**config.mk**
```make
export PLATFORM = asap7
export DESIGN_NAME = ttt_turn_arbiter
export DESIGN_NICKNAME = d
export VERILOG_FILES = /design/src/rtl/ttt_turn_arbiter.sv
export SDC_FILE = /design/constraint.sdc
export NUM_CORES = 1
export LEC_CHECK = 0
export CORE_MARGIN = 1
export CORE_UTILIZATION = 55
export CORNER = BC
export DETAILED_ROUTE_END_ITERATION = 10
export DONT_BUFFER_PORTS = 1
export GPL_ROUTABILITY_DRIVEN = 0
export PLACE_DENSITY = 0.79
export SLEW_MARGIN = 25
export SYNTH_ARGS = -nofsm -noshare
export SYNTH_HDL_FRONTEND = slang
export SYNTH_SLANG_ARGS = --single-unit
```
**constraint.sdc**
```tcl
# times in ps, capacitances in fF
create_clock -name clk -period 335 [get_ports clk]
set_clock_uncertainty 15 [all_clocks]
set_input_delay 16.75 -clock clk [delete_from_list [all_inputs] [get_ports clk]]
set_output_delay 16.75 -clock clk [all_outputs]
set_load 5 [all_outputs]
```
**src/rtl/ttt_turn_arbiter.sv**
```systemverilog
// Tic-tac-toe turn arbiter: sole writer of the 3x3 board, alternates player/computer
// handshakes and reports win/draw. Define TTT_TIMEOUT_EN to forfeit idle turns.
module ttt_turn_arbiter #(
    parameter int unsigned FIRST_MOVER    = 0,
    parameter int unsigned TIMEOUT_CYCLES = 16,
    parameter int unsigned CNT_W          = 5
) (
    input  logic        clk,
    input  logic        rst,
    input  logic        start,
    input  logic        p_valid,
    input  logic [3:0]  p_pos,
    output logic        p_ready,
    input  logic        c_valid,
    input  logic [3:0]  c_pos,
    output logic        c_ready,
    output logic        move_ok,
    output logic        move_bad,
    output logic        timeout,
    output logic [17:0] board,
    output logic        turn,
    output logic        game_over,
    output logic [1:0]  result
);

    typedef enum logic [2:0] {
        IDLE,
        P_TURN,
        C_TURN,
        CHECK,
        DONE
    } state_t;

    localparam logic FIRST_TURN = (FIRST_MOVER != 0);

    if ((64'd1 << CNT_W) <= 64'(TIMEOUT_CYCLES)) begin : g_cfg_check
        $error("CNT_W is too narrow to hold TIMEOUT_CYCLES");
    end

    state_t      state_q, state_d;
    logic [17:0] board_q, board_d;
    logic        turn_q, turn_d;
    logic [1:0]  result_q, result_d;
    logic [3:0]  count_q, count_d;
    logic        move_ok_q, move_ok_d;
    logic        move_bad_q, move_bad_d;
    logic        game_over_q, game_over_d;
`ifdef TTT_TIMEOUT_EN
    logic [CNT_W-1:0] cnt_q, cnt_d;
    logic             timeout_q, timeout_d;
`endif

    logic       act_valid;
    logic [3:0] act_pos;
    logic [1:0] act_mark;
    logic       act_legal;
    logic [1:0] mover_mark;

    function automatic logic [1:0] cell_at(input logic [17:0] b, input logic [3:0] pos);
        cell_at = 2'b00;
        for (int unsigned k = 1; k <= 9; k++) begin
            if (pos == 4'(k)) cell_at = b[2*k-2 +: 2];
        end
    endfunction

    function automatic logic has_line(input logic [17:0] b, input logic [1:0] mark);
        logic [8:0] hit;
        for (int unsigned k = 0; k < 9; k++) begin
            hit[k] = (b[2*k +: 2] == mark);
        end
        has_line = (hit[0] & hit[1] & hit[2]) | (hit[3] & hit[4] & hit[5]) |
                   (hit[6] & hit[7] & hit[8]) | (hit[0] & hit[3] & hit[6]) |
                   (hit[1] & hit[4] & hit[7]) | (hit[2] & hit[5] & hit[8]) |
                   (hit[0] & hit[4] & hit[8]) | (hit[2] & hit[4] & hit[6]);
    endfunction

    // Only the side that owns the turn is ever looked at; the other valid is ignored.
    always_comb begin
        act_valid  = (state_q == P_TURN) ? p_valid : c_valid;
        act_pos    = (state_q == P_TURN) ? p_pos : c_pos;
        act_mark   = (state_q == P_TURN) ? 2'b01 : 2'b10;
        act_legal  = act_valid && (act_pos >= 4'd1) && (act_pos <= 4'd9) &&
                     (cell_at(board_q, act_pos) == 2'b00);
        mover_mark = turn_q ? 2'b10 : 2'b01;
    end

    always_comb begin
        state_d     = state_q;
        board_d     = board_q;
        turn_d      = turn_q;
        result_d    = result_q;
        count_d     = count_q;
        move_ok_d   = 1'b0;
        move_bad_d  = 1'b0;
        game_over_d = game_over_q;
`ifdef TTT_TIMEOUT_EN
        cnt_d       = cnt_q;
        timeout_d   = 1'b0;
`endif
        case (state_q)
            IDLE, DONE: begin
                if (start) begin
                    board_d     = '0;
                    count_d     = '0;
                    result_d    = '0;
                    turn_d      = FIRST_TURN;
                    game_over_d = 1'b0;
                    state_d     = FIRST_TURN ? C_TURN : P_TURN;
`ifdef TTT_TIMEOUT_EN
                    cnt_d       = '0;
`endif
                end
            end
            P_TURN, C_TURN: begin
                if (act_legal) begin
                    for (int unsigned k = 1; k <= 9; k++) begin
                        if (act_pos == 4'(k)) board_d[2*k-2 +: 2] = act_mark;
                    end
                    count_d   = count_q + 4'd1;
                    move_ok_d = 1'b1;
                    state_d   = CHECK;
                end else begin
                    move_bad_d = act_valid;
`ifdef TTT_TIMEOUT_EN
                    // A legal fire on the expiry cycle takes priority, hence the else.
                    if (cnt_q == CNT_W'(TIMEOUT_CYCLES - 1)) begin
                        timeout_d = 1'b1;
                        turn_d    = ~turn_q;
                        state_d   = (state_q == P_TURN) ? C_TURN : P_TURN;
                        cnt_d     = '0;
                    end else begin
                        cnt_d = cnt_q + 1'b1;
                    end
`endif
                end
            end
            CHECK: begin
                if (has_line(board_q, mover_mark)) begin
                    result_d    = mover_mark;
                    game_over_d = 1'b1;
                    state_d     = DONE;
                end else if (count_q == 4'd9) begin
                    result_d    = 2'b11;
                    game_over_d = 1'b1;
                    state_d     = DONE;
                end else begin
                    turn_d  = ~turn_q;
                    state_d = turn_q ? P_TURN : C_TURN;
`ifdef TTT_TIMEOUT_EN
                    cnt_d   = '0;
`endif
                end
            end
            default: state_d = IDLE;
        endcase
    end

    always_ff @(posedge clk or posedge rst) begin
        if (rst) begin
            state_q     <= IDLE;
            board_q     <= '0;
            turn_q      <= FIRST_TURN;
            result_q    <= '0;
            count_q     <= '0;
            move_ok_q   <= 1'b0;
            move_bad_q  <= 1'b0;
            game_over_q <= 1'b0;
`ifdef TTT_TIMEOUT_EN
            cnt_q       <= '0;
            timeout_q   <= 1'b0;
`endif
        end else begin
            state_q     <= state_d;
            board_q     <= board_d;
            turn_q      <= turn_d;
            result_q    <= result_d;
            count_q     <= count_d;
            move_ok_q   <= move_ok_d;
            move_bad_q  <= move_bad_d;
            game_over_q <= game_over_d;
`ifdef TTT_TIMEOUT_EN
            cnt_q       <= cnt_d;
            timeout_q   <= timeout_d;
`endif
        end
    end

    assign p_ready   = (state_q == P_TURN);
    assign c_ready   = (state_q == C_TURN);
    assign move_ok   = move_ok_q;
    assign move_bad  = move_bad_q;
    assign board     = board_q;
    assign turn      = turn_q;
    assign game_over = game_over_q;
    assign result    = result_q;
`ifdef TTT_TIMEOUT_EN
    assign timeout   = timeout_q;
`else
    assign timeout   = 1'b0;
`endif

endmodule

```
# [Word-level counts from Yosys, hierarchy flattened]
# Index checks and enable logic that the tools add are counted.
[totals] mem_count=0 word_cells=151 latch_bits=0 ram_bits=0 romBits=0 output_inout_bits=27 reg_bits=31 in_bits=13
[classes] shifts=0 n_addsub=1 n_div=0 magnitude_cmp=2 n_mul=0 bitwise_logic=24 n_reduce_logical=22 eq_ne=37 n_mux=49
[op_table] operator="$mux 2" n=24
[op_table] operator="$reduce_and 4->1" n=10
[op_table] operator="$mux 18" n=2
[op_table] operator="$pmux 18 s2" n=1
[op_table] operator="$ne 2x2->1 const B" n=13
[op_table] operator="$eq 2x2->1" n=9
[op_table] operator="$and 1x1->1" n=16
[op_table] operator="$eq 4x3->1 const B" n=4
[op_table] operator="$eq 4x4->1 const B" n=3
[op_table] operator="$mux 3" n=4
[op_table] operator="$mux 4" n=3
[op_table] operator="$mux 1" n=10
[op_table] operator="$pmux 3 s3" n=1
[op_table] operator="$eq 4x2->1 const B" n=2
[op_table] operator="$pmux 4 s2" n=1
[op_table] operator="$or 1x1->1" n=7
[op_table] operator="$eq 3x2->1 const B" n=2
[op_table] operator="$reduce_and 3->1" n=2
[op_table] operator="$add 4x1->4 const B" n=1
[op_table] operator="$eq 4x1->1 const B" n=1
[op_table] operator="$ge 4x1->1 const B" n=1
[op_table] operator="$le 4x4->1 const B" n=1
[op_table] operator="$pmux 1 s2" n=2
[op_table] operator="$pmux 2 s2" n=1
[op_table] operator="10 further kinds" n=14

# [Longest topological paths before layout]
# Gate-level depths: netlist (run 1).
[logic_depth] depth_word=16 ltp_mapped=13

# [Worst setup path after synthesis (run 1)]
# Ideal clock, no wire load.
[synth_path] kind="register to register" from="register state_q[1]" to="register board_q[17] (netlist: board[17])" stages_incl_launch_ff=14 n_path_buf=4 synth_period_minus_slack_ps=278.3 slack_ps=56.7 arrival_time_ps=248.1 path_cell_list="DFFASRHQNx1 -> BUFx6f -> INVx2 -> OR3x1 -> BUFx6f -> INVx4 -> OA221x2 -> OA211x2 -> OR3x1 -> AOI211x1 -> BUFx6f -> BUFx12f -> NAND2x1 -> AOI21x1"
[synth_between] elab_chain_len=16 word_cells_on_any_way=41 classes_between="2 x order compare; 15 x eq/ne; 15 x mux; 9 x reduce/logical"
[synth_lines] item="from (decl)" line_no="40" source="state_t state_q, state_d;"
[synth_lines] item="from (signal assigned)" line_no="173" source="state_q <= state_d;"
[synth_lines] item="$eq 3x1->1"
[synth_lines] item="$mux 4" line_no="80" source="act_pos = (state_q == P_TURN) ? p_pos : c_pos;"
[synth_lines] item="$eq 4x1->1" line_no="62" source="if (pos == 4'(k)) cell_at = b[2*k-2 +: 2];"
[synth_lines] item="$mux 2 (9 in a row)" line_no="62"
[synth_lines] item="$logic_not 2->1" line_no="83" source="(cell_at(board_q, act_pos) == 2'b00);"
[synth_lines] item="$logic_and 1x1->1" line_no="82" source="act_legal = act_valid && (act_pos >= 4'd1) && (act_pos <= 4'd9) &&"
[synth_lines] item="$ne 2x2->1 (no source line)"
[synth_lines] item="$reduce_and 4->1 (no source line)"
[synth_lines] item="to (signal assigned)" line_no="174" source="board_q <= board_d;"
[synth_lines] item="to (decl)" line_no="41" source="logic [17:0] board_q, board_d;"
# Parallel ways exist; a longest one is shown, timed or not. The select of a mux whose other input is x is not followed.
# A chain may end at the register's enable or synchronous reset.

# [Worst setup path in the final report (run 1)]
[layout_path] from="register state_q[2]" to="register board_q[0] (netlist: board[0])"
[layout_between] elab_chain_len=16 word_cells_on_any_way=41 classes_between="2 x order compare; 15 x eq/ne; 15 x mux; 9 x reduce/logical"
[layout_lines] item="$eq 3x1->1"
[layout_lines] item="$mux 4" line_no="80"
[layout_lines] item="$eq 4x1->1" line_no="62, 117"
[layout_lines] item="$mux 2 (9 in a row)" line_no="62"
[layout_lines] item="$logic_not 2->1" line_no="83"
[layout_lines] item="$logic_and 1x1->1" line_no="82"
[layout_lines] item="$ne 2x2->1 (no source line)"
[layout_lines] item="$reduce_and 4->1 (no source line)"
# Parallel ways exist; a longest one is shown, timed or not. The select of a mux whose other input is x is not followed.

==> impl_metrics.tcl, run 1 <==
set metrics [dict create \
    drc 0 \
    worst_path_max_delay_cell "DFFASRHQNx1" \
    grtUsageTotal 0.0941 \
    grt_pass1_wl_mm 1.21 \
    cts_buffer_depth 2 \
    worstPathMaxFanout 29 \
    synthCells 289 \
    nFillCells 358 \
    hold_path.class "input pin to register" \
    worst_pin_slew_ps 195 \
    seq_area_frac_synth 0.329 \
    avgSynthCellArea_um2 0.124 \
    crit_path_cell_trace "INVx2, OR3x1, BUFx3, OR3x1, AO22x2, OA211x2, AOI211x1, BUFx6f, AND3x1, AO21x1" \
    grt_overflow 0 \
    wl_m3_um 345 \
    vias_per_cell 7.28 \
    max_stage_delay_ps 63 \
    wl_m2_um 271 \
    p_leak_nw 20.0 \
    pin_count 40 \
    clkLatencyLatePin_ps 39 \
    n_antenna_cell 0 \
    path_depth 10 \
    cts_buffers 5 \
    drtPass1Iterations 3 \
    portBuffers 0 \
    rsz0062_at_grt "false" \
    routed_wl_um 751 \
    rows 29 \
    ys_seq_elements 31 \
    r2r_cells 10 \
    p_per_area_nw_per_um2 26300 \
    routedWlPerCell_um 1.93 \
    path_common_cell "OR3x1" \
    die_x_um 10.1 \
    fmax_ghz 3.11 \
    ys.warnings.count 1 \
    arrival_ps 332 \
    peakVddDrop_v 0.00759 \
    min_period_over_period 0.961 \
    grt_pass1_vias 2575 \
    setup_viol 0 \
    cts_num_sinks 31 \
    highest_layer "M5" \
    drv_slew 0 \
    regArea_um2 11.8 \
    drt_iter0_drc 48 \
    dieArea_um2 101 \
    drtAntennaViolNets 0 \
    synth_area_um2 35.7 \
    relSlewSlack 0.391 \
    place_hpwl_um 584 \
    cp_data_required_time_ps 345 \
    cts_max_level 2 \
    postSynth.asyncResetShare 1.00 \
    m4_length_um 106 \
    layout-drive-gt1-share 0.218 \
    num_vias 2831 \
    core_area_um2 62.6 \
    initial_core_util 0.571 \
    cp_num_buf_inv 3 \
    fin_crit_ps 322 \
    place_area_um2 37.8 \
    nets 343 \
    synth_top_flop_cell "DFFASRHQNx1" \
    final_hold_viol_count 0 \
    die-height_um 10.1 \
    cp_top_family "compound AO/OA/AOI/OAI gates" \
    area_growth_pct 10.6 \
    status "finished clean" \
    whs_path_depth 4 \
    clk_pin_slew_worst_paths_ps 27 \
    endpoint_kind "register" \
    cts_tree "done" \
    critPathLaunchType "register" \
    setup-tns-final_ps 0 \
    grt_max_degree 32 \
    maxCapViolCount 0 \
    final_area_um2 39.5 \
    multi_input_area_um2 20.4 \
    crit_type "register to register" \
    yosysUniqueCellTypes 39 \
    cts-root-buf "BUFx2" \
]
metrics by stage:
| stage | utilization | hold slack (ps) | power (mW) | setup slack [ps] | std cells |
|---|---|---|---|---|---|
| 2_1_floorplan | - | 6.54 | 0.911 | 56.7 | 319 |
| 3_3_place_gp | 0.604 | 8.11 | 0.926 | 21.9 | 369 |
| 3_5_place_dp | 0.604 | 8.17 | 0.933 | 15.9 | 369 |
| 4_1_cts | 0.630 | 0.295 | 1.03 | 12.0 | 389 |
| 5_1_grt | 0.631 | 0.331 | 1.08 | 5.37 | 389 |
| 6_report | 0.631 | 0.0589 | 1.04 | 13.1 | 389 |
layer usage:
layer | vias to the layer above | global-route usage
M7 | - | 0
M3 | 191 | 0.182
M6 | 0 | 0
M2 | 1537 | 0.216
M1 | 1073 | -
M4 | 30 | 0.0377
M5 | 0 | 0.0245
tightest hold or removal path, stage by stage:
cell    delay [ps]
AND3x1           9
AO21x1          15
BUFx2           14
AND2x2          14
final timing paths:
check | startpoint | to | slack [ps]
worst max register to register | state_q[2] | board[0] | 13
worst min register to register | game_over | game_over | 24
max in group asynchronous | rst | board[1] | 264
worst min-delay path | p_valid | move_bad | 0.06
min in group asynchronous | rst | result[0] | 6
worst max-delay path | state_q[2] | board[0] | 13
logic make-up (layout without fill, tap and decap cells):
group           count (synthesis)  after routing  share of synthesized area
compound gates                 85             85                      0.277
xor+xnor                        1              1                    0.00449
buf+inv                        59             71                     0.0996
flops                          31             31                      0.329
other cells                     2             32                    0.00245
simple gates                  111            111                      0.287
sequential cells by signal, summed over array words and instances, names as in the netlist:
signal and flops:
board 18, count_q 4, state_q 3, result 2
game_over 1, move_bad 1, move_ok 1, turn 1
Yosys cell counts (all sizes together) (2+ instances only):
| library cell | number | area [µm²] |
|---|---|---|
| AO221 | 2 | 0.292 |
| OA21 | 6 | 0.612 |
| INV | 45 | 2.04 |
| NOR2 | 4 | 0.350 |
| OAI22 | 2 | 0.292 |
| AO21 | 32 | 2.80 |
| AOI211 | 3 | 0.525 |
| AND5 | 3 | 0.350 |
| OR2 | 7 | 0.612 |
| AND4 | 4 | 0.408 |
| AOI22 | 6 | 0.875 |
| AND3 | 23 | 2.01 |
| NAND2 | 22 | 2.04 |
| AO22 | 4 | 0.554 |
| OA211 | 7 | 0.816 |
| OR5 | 3 | 0.350 |
| AO32 | 5 | 0.598 |
| OAI21 | 4 | 0.467 |
| OR3 | 22 | 1.92 |
| AND2 | 13 | 1.20 |
| OR4 | 10 | 1.02 |
| BUF | 14 | 1.52 |
| DFFASRHQN | 31 | 11.8 |
| AO211 | 2 | 0.467 |
| AOI21 | 10 | 1.17 |
area by class of cell:
class                           count  area share
Clock inverter                      2     0.00443
Tap cell                           58      0.0428
Timing Repair Buffer               18      0.0369
Sequential cell                    31       0.298
Tie cell                           32      0.0354
Inverter                           45      0.0517
Clock buffer                        6      0.0151
Multi-Input combinational cell    197       0.516
power by group:
group	switching, mW	internal [mW]
Clock	0.0550	0.0445
Combinational	0.443	0.269
Sequential	0.0505	0.178
repair_timing:
item / in CTS / in global routing
endpoints found under the setup margin: 0 / 3
setup buffers: 0 / 0
endpoints found under the hold margin: 31 / 0
resized for setup: 0 / 1
hold buffers: 12 / 0
layout by cell type, fill, tap and decap left out, drive strengths merged:
cell type | netlist | layout
AO32 | 5 | 5
AOI21 | 10 | 10
XNOR2 | 1 | 1
OA21 | 6 | 6
OR2 | 7 | 7
NAND2 | 22 | 22
OA221 | 1 | 1
AND4 | 4 | 4
OR3 | 22 | 22
OR5 | 3 | 3
AOI22 | 6 | 6
OAI22 | 2 | 2
DFFASRHQN | 31 | 31
OAI21 | 4 | 4
AO221 | 2 | 2
TIELO | 1 | 1
NOR2 | 4 | 4
AOI221 | 1 | 1
AND2 | 13 | 13
INV | 45 | 47
AOI211 | 3 | 3
AO22 | 4 | 4
AND3 | 23 | 23
AO211 | 2 | 2
BUF | 14 | 24
OA211 | 7 | 7
AO21 | 32 | 32
TIEHI | 1 | 31
AND5 | 3 | 3
OR4 | 10 | 10
Note: power is estimated with default switching activity, not from simulation.
==> run 2: changes to the inputs <==
- CORE_UTILIZATION: 55 -> 57
- PLACE_DENSITY: 0.79 -> 0.81
==> impl_metrics.tcl, run 2 (synthesis gave the netlist of run 1 again) <==
set metrics [dict create \
    cts_buffer_depth 2 \
    routedWlPerCell_um 1.89 \
    pin_count 40 \
    cell_internal_pwr_uw 501 \
    postCtsSetupBuffers 0 \
    relSlewSlack 0.417 \
    comb_power_share 0.679 \
    rr_startpoint "state_q[0]" \
    grt_max_degree 32 \
    grtUsageTotal 0.0943 \
    endpoint_kind "register" \
    grt_overflow 0 \
    critPathLaunchType "register" \
    largest_reg_flops 18 \
    grt_pass1_wl_mm 1.20 \
    p_leak_nw 19.9 \
    maxCapViolCount 0 \
    clk_pin_slew_worst_paths_ps 22 \
    drv_slew 0 \
    drtPass1Iterations 4 \
    cts_tree "done" \
    worstPathMaxFanout 29 \
    setup-tns-final_ps 0 \
    initial_core_util 0.579 \
    cts_num_sinks 31 \
    die-height_um 9.92 \
    hold_slack_ps 0.812 \
    r2r_cells 9 \
    drt_iter0_drc 40 \
    drc 0 \
    n_antenna_cell 0 \
    crit_type "register to register" \
    p_per_area_nw_per_um2 26500 \
    rsz0062_at_grt "false" \
    whs_path_depth 5 \
    layout-drive-gt1-share 0.210 \
    p_clk_frac 0.101 \
    fmax_ghz 3.06 \
    cts-root-buf "BUFx2" \
    arrival_ps 336 \
    dieArea_um2 98.3 \
    cts_buffers 5 \
    setup_viol 0 \
    layout_commonest_cell "INVx1" \
    fin_crit_ps 327 \
    cts_max_level 2 \
    vias_per_cell 7.36 \
    drtAntennaViolNets 0 \
    rows 29 \
    min_period_over_period 0.976 \
    peakVddDrop_v 0.00747 \
    core_area_um2 61.7 \
    place_hpwl_um 579 \
    worstHoldEndpoint "state_q[1]" \
    cts_resized 0 \
    die_x_um 9.92 \
    area_growth_pct 10.2 \
    cp_data_required_time_ps 344 \
    routed_wl_um 731 \
    status "finished clean" \
    hold_path.class "input pin to register" \
    portBuffers 0 \
    grt_pass1_vias 2538 \
    worst_pin_slew_ps 187 \
    final_cell_mix "42 x INVx1, 32 x AO21x1, 31 x DFFASRHQNx1, 31 x TIEHIx1, 23 x AND3x1" \
    clkLatencyLatePin_ps 37 \
    swShare 0.520 \
    nets 341 \
    final_hold_viol_count 0 \
    p_sw_uw 542 \
    worstHoldStart "start" \
    power.share.sequential 0.220 \
    num_vias 2848 \
    r2r_end "board[2]" \
    r2r_slack_ps 8 \
]
==> run 2: cell count changes in the layout (fill, tap and decap cells not counted) <==
cell	previous run	this run
NAND2x2	3	2
NAND2x1	19	20
BUFx8	0	1
INVx5	1	0
BUFx2	17	15
==> run 2: power groups by stage <==
stage / Clock [mW] / Combinational, mW / Sequential (mW)
3_5_place_dp: 0 / 0.698 / 0.233
2_1_floorplan: 0 / 0.689 / 0.222
5_1_grt: 0.110 / 0.734 / 0.233
3_3_place_gp: 0 / 0.692 / 0.232
4_1_cts: 0.106 / 0.705 / 0.229
6_report: 0.105 / 0.708 / 0.230
==> run 2: layout make-up <==
class	instances	area [µm²]
Tie cell	32	1.40
Clock inverter	1	0.0729
Tap cell	58	1.69
Inverter	45	2.04
Timing Repair Buffer	16	1.31
Sequential cell	31	11.8
Clock buffer	7	0.773
Multi-Input combinational cell	197	20.3
Fill cell	347	22.4
==> run 2: through the flow <==
step | utilization | std cells | cell area (µm²) | worst slack (ps) | power (mW)
after floorplan | - | 319 | 37.0 | 56.7 | 0.911
after global placement | 0.612 | 369 | 37.8 | 19.8 | 0.924
after detailed placement | 0.612 | 369 | 37.8 | 16.2 | 0.931
after CTS | 0.638 | 387 | 39.4 | 11.3 | 1.04
after global routing | 0.638 | 387 | 39.4 | 0.498 | 1.08
final | 0.638 | 387 | 39.4 | 8.02 | 1.04
==> run 2: worst max-delay path: stages, from the launching register on <==
cell and delay, ps:
DFFASRHQNx1 55, BUFx3 24, INVx1 26, OR3x1 42
NAND2x1 31, OA211x2 30, AOI211x1 17, BUFx6f 27
OA211x2 34, AOI21x1 9
==> run 2: what timing repair did <==
item                                    in CTS  in global routing
hold endpoints to repair                    16                  0
endpoints found under the setup margin       0                  0
hold buffers                                10                  0
==> run 2: worst max path at each step <==
| stage | from | endpoint | cells after the start |
|---|---|---|---|
| floorplan | state_q[1] | board[17] | 13 |
| global placement | state_q[0] | board[17] | 9 |
| finish | state_q[0] | board[2] | 9 |
| detailed placement | state_q[0] | board[17] | 9 |
| CTS | state_q[0] | board[2] | 9 |
| global route | state_q[0] | board[3] | 9 |
==> run 2: layer usage <==
metal	track usage	wire length, µm	vias up
M6	0	0	0
M2	0.232	275	1531
M1	-	-	1069
M7	0	0	-
M3	0.179	336	222
M4	0.0277	97	26
M5	0.0233	22	0
==> run 3: changes to the inputs <==
- GPL_TIMING_DRIVEN: default -> 0
- clock period: 335 -> 390 ps (I/O delays scaled with it)
==> impl_metrics.tcl, run 3 (synthesis gave the netlist of run 1 again) <==
set metrics [dict create \
    status "finished with violations" \
    violations "hold timing" \
    arrival_ps 312 \
    cts_resized 0 \
    power.share.sequential 0.208 \
    n_antenna_cell 0 \
    use_m3 0.191 \
    min_period_over_period 0.778 \
    setup_viol 0 \
    initial_core_util 0.579 \
    hold_slack_ps -0.0292 \
    cts_buffer_depth 2 \
    die-height_um 9.92 \
    cts_buffers 5 \
    comb_power_share 0.702 \
    gr-usage-m4 0.0298 \
    p_per_area_nw_per_um2 23300 \
    cp_data_required_time_ps 398 \
    r2r_end "board[7]" \
    final_cell_mix "42 x INVx1, 32 x AO21x1, 31 x DFFASRHQNx1, 31 x TIEHIx1, 23 x AND3x1" \
    fin_crit_ps 303 \
    cts_max_level 2 \
    maxCapViolCount 0 \
    drc 0 \
    layout-drive-gt1-share 0.224 \
    routed_wl_um 758 \
    p_leak_nw 20.7 \
    busiest_layer "M2" \
    pin_count 40 \
    vias_per_cell 7.23 \
    largest_reg_flops 18 \
    postCtsSetupBuffers 0 \
    power_uw 935 \
    nets 347 \
    path_depth 11 \
    drt_iter0_drc 38 \
    grt_pass1_wl_mm 1.22 \
    swShare 0.509 \
    grt_overflow 0 \
    peakVddDrop_v 0.00489 \
    cp-endpoint "board[7]" \
    grtUsagem2 0.226 \
    r2r_cells 11 \
    grt_pass1_vias 2556 \
    dieArea_um2 98.3 \
    p_clk_frac 0.089 \
    grtUsageTotal 0.0964 \
    place_hpwl_um 601 \
    portBuffers 0 \
    fmax_ghz 3.30 \
    drtPass1Iterations 4 \
    r2r_slack_ps 87 \
    clk_pin_slew_worst_paths_ps 21 \
    final_hold_viol_count 1 \
    endpoint_kind "register" \
    rows 29 \
    drv_slew 0 \
    area_growth_pct 12.2 \
    clkLatencyLatePin_ps 37 \
    rsz0062_at_grt "false" \
    cell_internal_pwr_uw 459 \
    crit_type "register to register" \
    worst_path_max_delay_cell "DFFASRHQNx1" \
    core_area_um2 61.7 \
    max_stage_delay_ps 52 \
    cp_num_buf_inv 5 \
    rr_startpoint "state_q[0]" \
    path_common_cell "BUFx2" \
    crit_path_cell_trace "INVx1, BUFx2, OR3x1, BUFx2, NAND2x1, OA211x2, AOI211x1, BUFx6f, BUFx12f, NAND2x2, AO21x1" \
    drtAntennaViolNets 0 \
    cts_tree "done" \
    worstPathMaxFanout 10 \
    die_x_um 9.92 \
    cts_num_sinks 31 \
    p_sw_uw 476 \
    crit_start "state_q[0]" \
    routedWlPerCell_um 1.93 \
    grt_max_degree 32 \
    relSlewSlack 0.417 \
    num_vias 2841 \
    hold_path.class "input pin to asynchronous set/reset pin" \
    cp_top_family "buffers and inverters" \
    critPathLaunchType "register" \
    cts-root-buf "BUFx2" \
    worst_pin_slew_ps 187 \
    layout_commonest_cell "INVx1" \
    setup-tns-final_ps 0 \
    hold_buffers 8 \
]
-- run 3: cell type report --
cell class                      instances  area [µm²]
Inverter                               45        2.04
Clock buffer                            8       0.787
Tie cell                               32        1.40
Sequential cell                        31        11.8
Timing Repair Buffer                    8       0.583
Tap cell                               58        1.69
Buffer                                 14        1.52
Fill cell                             365        21.6
Multi-Input combinational cell        197        20.3
-- run 3: how the worst min path moves through the flow --
stage / endpoint / startpoint
floorplan: state_q[2] / start
global placement: state_q[2] / start
detailed placement: state_q[2] / start
CTS: game_over / rst
global route: turn / start
finish: game_over / rst
-- run 3: metrics by stage --
stage	cell area (µm²)	util	std cells	setup WS (ps)
2_1_floorplan	37.0	-	319	112
3_3_place_gp	38.7	0.627	377	98.6
3_5_place_dp	38.7	0.627	377	96.1
4_1_cts	40.1	0.650	393	90.4
5_1_grt	40.1	0.650	393	81.2
6_report	40.1	0.650	393	86.6
-- run 3: routing by layer --
metal | share of wire | wire [µm]
M4 | 0.13 | 97
M2 | 0.36 | 273
M7 | 0 | 0
M3 | 0.48 | 364
M6 | 0 | 0
M5 | 0.030 | 23
-- run 3: power groups by stage --
stage	logic, mW	registers (mW)	clock network, mW
floorplan	0.592	0.191	0
finish	0.656	0.195	0.0836
detailed placement	0.649	0.197	0
global placement	0.643	0.196	0
global route	0.680	0.197	0.0870
CTS	0.655	0.194	0.0836
